<file path="config.mk">
export PLATFORM = asap7
export DESIGN_NAME = mr_store_sequencer
export DESIGN_NICKNAME = d
export VERILOG_FILES = /design/src/rtl/mr_sto_pkg.sv /design/src/rtl/mr_ack_timer.sv /design/src/rtl/mr_store_sequencer.sv
export SDC_FILE = /design/constraint.sdc
export NUM_CORES = 1
export LEC_CHECK = 0
export BUFFER_PORTS_ARGS = -buffer_cell BUFx4_ASAP7_75t_R
export CORE_MARGIN = 1
export CORE_UTILIZATION = 50
export CORNER = BC
export DETAILED_ROUTE_END_ITERATION = 7
export PLACE_DENSITY = 0.81
export SLEW_MARGIN = 20
export SYNTH_ARGS = -nofsm -noshare
export SYNTH_HDL_FRONTEND = slang
export SYNTH_SLANG_ARGS = --single-unit
</file>
<file path="constraint.sdc">
# times in ps, capacitances in fF
create_clock -name CLK -period 190 [get_ports CLK]
set_input_delay 9.5 -clock CLK [delete_from_list [all_inputs] [get_ports CLK]]
set_output_delay 9.5 -clock CLK [all_outputs]
set_load 10 [all_outputs]
</file>
<file path="src/rtl/mr_sto_pkg.sv">
// Shared types for the relay-CPU store sequencer: FSM state encoding,
// pending-phase bit indices and the default handshake timeout.
package mr_sto_pkg;

  typedef enum logic [2:0] {
    ST_IDLE = 3'd0,
    ST_ALU  = 3'd1,
    ST_REG  = 3'd2,
    ST_RAM  = 3'd3,
    ST_IO   = 3'd4,
    ST_FIN  = 3'd5
  } state_t;

  localparam int PH_ALU = 0;
  localparam int PH_REG = 1;
  localparam int PH_RAM = 2;
  localparam int PH_IO  = 3;

  localparam int TIMEOUT_DEF = 15;

  // Lowest-order pending phase wins; an empty mask means the sequence is done.
  function automatic state_t first_phase(input logic [3:0] m);
    state_t s;
    if (m[PH_ALU])      s = ST_ALU;
    else if (m[PH_REG]) s = ST_REG;
    else if (m[PH_RAM]) s = ST_RAM;
    else if (m[PH_IO])  s = ST_IO;
    else                s = ST_FIN;
    return s;
  endfunction

endpackage

</file>
<file path="src/rtl/mr_ack_timer.sv">
// Wait counter for the RAM/IO handshakes: cleared on entry to a wait state,
// counts waiting cycles and flags expiry on the TIMEOUT-th waiting cycle.
module mr_ack_timer
  import mr_sto_pkg::*;
#(
  parameter int TIMEOUT = TIMEOUT_DEF
) (
  input  logic clk,
  input  logic rst,
  input  logic clr,
  input  logic run,
  output logic expired
);

  logic [7:0] cnt;

  always_ff @(posedge clk or posedge rst) begin
    if (rst) begin
      cnt <= '0;
    end else if (clr) begin
      cnt <= '0;
    end else if (run && !expired) begin
      cnt <= cnt + 8'd1;
    end
  end

  // cnt holds the number of waiting cycles already completed.
  assign expired = run && (cnt == 8'(TIMEOUT - 1));

endmodule

</file>
<file path="src/rtl/mr_store_sequencer.sv">
// Write-back phase sequencer: runs the captured store strobes as ordered
// write phases. Define MR_STO_TIMEOUT_EN to bound the RAM/IO ack waits.
module mr_store_sequencer
  import mr_sto_pkg::*;
#(
  parameter int DW      = 16,
  parameter int TIMEOUT = TIMEOUT_DEF
) (
  input  logic          CLK,
  input  logic          RST,
  input  logic          EXEC,
  input  logic          STO_ALU,
  input  logic          STO_REG,
  input  logic          STO_RAM,
  input  logic          STO_IO,
  input  logic [15:0]   DST,
  input  logic [DW-1:0] ADDR,
  input  logic [DW-1:0] DATA,
  output logic [DW-1:0] WDATA,
  output logic [DW-1:0] WADDR,
  output logic          ALU_LD,
  output logic          REG_WE,
  output logic [2:0]    REG_SEL,
  output logic          RAM_WE,
  input  logic          RAM_ACK,
  output logic          IO_WR,
  input  logic          IO_ACK,
  output logic          BUSY,
  output logic          DONE,
  output logic          ERR,
  output logic [2:0]    dbg_state
);

  state_t     state, state_nx;
  logic [3:0] mask, mask_nx;
  logic       accept;
  logic       tmo;

  logic [12:0] unused_dst;
  assign unused_dst = DST[15:3];
  assign dbg_state  = state;

  // Handshake: RAM_WE/IO_WR is a request held high, with WADDR/WDATA stable,
  // until the matching ACK is sampled high on a rising edge; that edge
  // completes the write and the request is low in the following cycle.
  always_comb begin
    state_nx = state;
    mask_nx  = mask;
    accept   = 1'b0;
    unique case (state)
      ST_IDLE: begin
        if (EXEC) begin
          accept   = 1'b1;
          mask_nx  = {STO_IO, STO_RAM, STO_REG, STO_ALU};
          state_nx = first_phase(mask_nx);
        end
      end
      ST_ALU: begin
        mask_nx[PH_ALU] = 1'b0;
        state_nx        = first_phase(mask_nx);
      end
      ST_REG: begin
        mask_nx[PH_REG] = 1'b0;
        state_nx        = first_phase(mask_nx);
      end
      ST_RAM: begin
        if (RAM_ACK || tmo) begin
          mask_nx[PH_RAM] = 1'b0;
          state_nx        = first_phase(mask_nx);
        end
      end
      ST_IO: begin
        if (IO_ACK || tmo) begin
          mask_nx[PH_IO] = 1'b0;
          state_nx       = first_phase(mask_nx);
        end
      end
      ST_FIN:  state_nx = ST_IDLE;
      default: state_nx = ST_IDLE;
    endcase
  end

  // Outputs are decoded from the state being entered so they are registered
  // and line up with that state's cycle.
  always_ff @(posedge CLK or posedge RST) begin
    if (RST) begin
      state   <= ST_IDLE;
      mask    <= '0;
      WDATA   <= '0;
      WADDR   <= '0;
      REG_SEL <= '0;
      ALU_LD  <= 1'b0;
      REG_WE  <= 1'b0;
      RAM_WE  <= 1'b0;
      IO_WR   <= 1'b0;
      DONE    <= 1'b0;
      BUSY    <= 1'b0;
    end else begin
      state <= state_nx;
      mask  <= mask_nx;
      if (accept) begin
        WDATA   <= DATA;
        WADDR   <= ADDR;
        REG_SEL <= DST[2:0];
      end
      ALU_LD <= (state_nx == ST_ALU);
      REG_WE <= (state_nx == ST_REG);
      RAM_WE <= (state_nx == ST_RAM);
      IO_WR  <= (state_nx == ST_IO);
      DONE   <= (state_nx == ST_FIN);
      BUSY   <= (state_nx != ST_IDLE);
    end
  end

`ifdef MR_STO_TIMEOUT_EN
  logic timer_clr;
  logic timer_run;
  logic err_q;

  assign timer_run = (state == ST_RAM) || (state == ST_IO);
  assign timer_clr = ((state_nx == ST_RAM) || (state_nx == ST_IO)) && (state_nx != state);

  mr_ack_timer #(.TIMEOUT(TIMEOUT)) u_ack_timer (
    .clk     (CLK),
    .rst     (RST),
    .clr     (timer_clr),
    .run     (timer_run),
    .expired (tmo)
  );

  // An ack in the expiry cycle still counts as a clean completion.
  always_ff @(posedge CLK or posedge RST) begin
    if (RST) begin
      err_q <= 1'b0;
    end else if (accept) begin
      err_q <= 1'b0;
    end else if (tmo && (((state == ST_RAM) && !RAM_ACK) ||
                         ((state == ST_IO) && !IO_ACK))) begin
      err_q <= 1'b1;
    end
  end

  assign ERR = err_q;
`else
  logic [7:0] unused_tmo;
  assign unused_tmo = 8'(TIMEOUT);
  assign tmo        = 1'b0;
  assign ERR        = 1'b0;
`endif

endmodule

</file>
---- After elaboration in Yosys (flattened, before gate mapping) ----
Index checks and enable logic that the tools add are counted.
word-level totals
  flip-flop bits (word level) ............. 48
  bits of input ports ..................... 57
  output and inout port bits .............. 45
  word-level logic and storage cells ...... 62
cells by class
  equal/unequal tests ..................... 12
  muxes and demuxes ....................... 26
  reductions and logical operators ........ 10
operators with widths
  cell                                                  count
  two-way mux 3 bit                                     14
  case mux 3 bit (5 select lines)                       1
  equality test 3 x 2 -> 1 bit (second input constant)  4
  equality test 3 bit (second input constant)           3
  case mux 1 bit (2 select lines)                       4
  nonzero test 2 bit                                    4
  equality test 3 x 1 -> 1 bit (second input constant)  2
  two-way mux 1 bit                                     6
  inequality test 2 bit (second input constant)         3
  AND reduction 3 bit                                   2
  two-way mux 4 bit                                     1
  AND reduction 2 bit                                   2
  zero test 3 bit                                       1
  nonzero test 3 bit                                    1

---- Depth between registers and ports, before layout ----
  depth after elaboration ................. 7
  mapped depth ............................ 8
  gate-level depth less buffers ........... 6

---- Worst setup path before layout ----
OpenSTA, ideal clock, no wires.
  path kind ............................... reg-to-reg
  start point ............................. register state[0], in the netlist dbg_state[0]
  end point ............................... register ALU_LD
  library setup time ...................... 14.9 ps
  arrival ................................. 173.3 ps
  required time ........................... 175.1 ps
  slack ................................... 1.8 ps
  stages on the path, launching flop included .. 9
  buffers on the path ..................... 3
  clock period less this slack ............ 188.2 ps
  path through ............................ DFFASRHQNx1 > BUFx6f > INVx3 > OR4x1 > BUFx6f > AOI21x1 > OR4x1 > BUFx4f > AND3x1
between the ends
  cells in the longest elaborated chain, start to end .. 3
  elaborated cells between the ends (all ways) .. 10
  classes of those cells .................. 5 x eq/ne; 4 x mux; 1 x reduce/logical
RTL lines
  what                                               RTL line                   text
  start, declared                                    mr_store_sequencer.sv:34   state_t state, state_nx;
  start signal, assigned                             mr_store_sequencer.sv:99   state <= state_nx;
  equality test 3 bit, or another cell as far along  mr_store_sequencer.sv:50   unique case (state)
  case mux 3 bit (5 select lines) *                  mr_store_sequencer.sv:50
  net state_nx[0]                                    mr_store_sequencer.sv:34
  equality test 3 x 1 -> 1 bit *                     mr_store_sequencer.sv:106  ALU_LD <= (state_nx == ST_ALU);
  end signal, assigned                               mr_store_sequencer.sv:106
  end, declared                                      mr_store_sequencer.sv:21   output logic ALU_LD,
Mark *: on every way through the listed nets, which the timed path passes. The rest lies on a longest branch.
A chain may end at the register's enable or synchronous reset.

---- Worst setup path in the final report ----
  start point ............................. register state[0], in the netlist dbg_state[0]
  end point ............................... register WADDR[1]
between the ends
  cells in the longest elaborated chain, start to end .. 2
RTL lines
  what                  RTL line                   text
  zero test 3 bit       mr_store_sequencer.sv:50
  two-way mux 1 bit     mr_store_sequencer.sv:50
  end signal, assigned  mr_store_sequencer.sv:90   WADDR <= '0;
  end signal, assigned  mr_store_sequencer.sv:103  WADDR <= ADDR;
  end, declared         mr_store_sequencer.sv:20   output logic [DW-1:0] WADDR,
Every way passes these cells.

==> metrics.txt <==
root buffer cell BUFx2; GPL Wtd Cong 0.526; commonest non-fill, non-tap cell in the layout BUFx4; Synth Instances 238; Slew Limit Fails 0; Total GRT Usage 0.0916; final worst path period share 0.984; synthesized flop and latch total 48; Die Y 10.2 microns; crit-path max cell delay 48 ps; Worst Path Buf+Inv 3; # H-tree levels 2; IO Pins 102; TritonCTS clock tree done; Worst Path Max Fanout 24; Placement Rows 30; vias per inst 5.74; Ant. Diodes 0; Crit path max-delay family simple AND/OR/NAND/NOR gates; outcome finished clean; Max Cap Violations 0; Startpoint Class register; TritonRoute pass-1 iters 4; vias in the first global route 2725; # clock sinks 48; CTS buffer count 5; Finished Cell Area 50.5 sq um; Die ar. 104 sq um; M4 routed WL 79 microns; dominant synthesized flop cell DFFASRHQNx1; WL/cell 1.53 microns; initial core utilization 0.509; Routed WL 743 microns; worst path cell trace BUFx3 -> INVx3 -> OR4x1 -> BUFx3 -> OR2x2 -> OA21x2; placed insts 430; Worst-path clk slew 34 ps; layout cell share with drive strength beyond 1 0.565; largest cells by area after synthesis DFFASRHQNx1 54%, OA21x2 11%, OR2x2 9.1%; most frequent cells in the layout 87 x BUFx4, 50 x INVx1, 49 x BUFx2; pin count of the biggest net entering global routing 49; Worst Tran Pin Value 123 ps; M2 wire length 233 microns; Remaining Overflow, GRT 0; M3 wire length 388 microns; Avg Cell Area, Syn 0.141 sq um; Tmin final 187 ps; setup TNS 0 ps; library cells used by synthesis 29; Layout Skew 4.26 ps; hpwl dp 523 microns; worst setup path class reg -> reg; post-synth top area cell DFFASRHQNx1; Worst slew margin 0.615; asr flop ratio synth 1.00; hold slack 3.05 ps; Worst Hold Class in -> reg; DR vias 2786; Hold Vio Cnt, Final 0; # DRC 0; synthesized area 33.6 sq um; Setup crit end kind register; Worst-Skew Late Latency 42 ps; IO Port Bufs 87; Most common cell on crit path BUFx3; Post-DP Area 46.1 sq um; Syn-to-layout area delta 50.3%; leakage 27.5 nW; non-filler cells, final 485; DRT antenna net count 0; die width 10.2 microns; clk buf depth 2; Synth warnings 1; RSZ-0062 raised after global routing true; first-pass GRT wire length 1.20 mm; Slowest-stage cell, CP DFFASRHQNx1; Final setup violation count 0; CP Data Required Time 230 ps; Nets 481; Max VDD drop 10.4 mV; DR iter-0 viols 81; area share of the largest cell type after synthesis 0.542; post-synthesis sequential area ratio 0.542; WP data arrival 227 ps; maximum operating frequency 5350 MHz; power density over the cells 53300 nW/um^2; CORE AREA 66.0 sq um
stage by stage:
| stage | util | power (mW) | setup WS, ps |
|---|---|---|---|
| global route | 0.764 | 2.76 | -0.753 |
| detailed placement | 0.697 | 2.47 | 2.46 |
| CTS | 0.759 | 2.67 | 2.79 |
| global placement | 0.697 | 2.46 | 3.74 |
| floorplan | - | 2.07 | 1.84 |
| finish | 0.764 | 2.69 | 2.97 |
worst register-to-register path: cells and delay by family, from the launching register on:
kind / cells / stage delay (ps)
AO/OA/AOI/OAI: 1 / 13
flip-flops: 1 / 48
AND/OR/NAND/NOR: 2 / 67
buffers and inverters: 3 / 57
layer usage:
| metal | vias to the layer above | GRT usage | share of wire |
|---|---|---|---|
| M7 | - | 0 | 0 |
| M6 | 0 | 0 | 0 |
| M5 | 0 | 0.0369 | 0.057 |
| M4 | 63 | 0.0359 | 0.11 |
| M3 | 182 | 0.196 | 0.52 |
| M2 | 1487 | 0.179 | 0.31 |
| M1 | 1054 | - | - |
kinds of logic after synthesis:
kind of cell / share of synthesized area
buffers and inverters: 0.114
DFF: 0.542
other: 0.00260
and+or+nand+nor: 0.182
AOI/OAI and AO/OA: 0.159
cells in the mapped netlist (2+ instances only):
master / count
AND2x2: 3
INVx2: 2
OR2x2: 35
BUFx6f: 3
DFFASRHQNx1: 48
NAND2x1: 3
NOR2x1: 4
OR4x1: 3
AO21x1: 7
BUFx4f: 2
OR3x1: 8
INVx1: 51
OA21x2: 37
AND3x1: 7
AND4x1: 2
OA211x2: 2
BUFx2: 9
repair_timing:
item / 4_1_cts / 5_1_grt
setup buffers: 1 / 2
resized for setup: 0 / 3
hold buffers: 43 / 1
endpoints found under the setup margin: 1 / 4
endpoints found under the hold margin: 39 / 1
pin swaps: 0 / 2
report_power, final:
group / internal (mW) / switching [mW] / leakage (nW)
registers: 0.657 / 0.0707 / 5.71
clock network: 0.0481 / 0.132 / 0.409
logic: 0.730 / 1.05 / 21.4
layout make-up:
cell class                 instances  area, sq um
clock buffer                       5        0.365
clock inverter                     3        0.467
fill                             332         15.6
inverter                          55         2.52
multi-input combinational        119         11.6
sequential                        48         18.2
tap                               60         1.75
tie                               49         2.14
timing repair buffer             146         13.5
flip-flops by register name (all words and copies together) (netlist names):
register and cells:
dbg_state 3, BUSY 1, RAM_WE 1, DONE 1
IO_WR 1, REG_SEL 3, mask 4, REG_WE 1
WADDR 16, WDATA 16, ALU_LD 1
worst paths after layout:
| path | to | slack [ps] | depth (start not counted) | startpoint |
|---|---|---|---|---|
| setup reg to reg | WADDR[1]$_DFFE_PP0P_ | 3 | 6 | dbg_state[0]$_DFF_PP0_ |
| setup / recovery | WADDR[1]$_DFFE_PP0P_ | 3 | 6 | dbg_state[0]$_DFF_PP0_ |
| hold reg to reg | REG_SEL[1]$_DFFE_PP0P_ | 50 | 2 | REG_SEL[1]$_DFFE_PP0P_ |
| max in group asynchronous | WDATA[3]$_DFFE_PP0P_ | 145 | 4 | RST |
| min in group asynchronous | WDATA[15]$_DFFE_PP0P_ | 5 | 4 | RST |
| hold / removal | mask[0]$_DFFE_PP0P_ | 3 | 4 | EXEC |
Power figures use the tool's default switching activity.
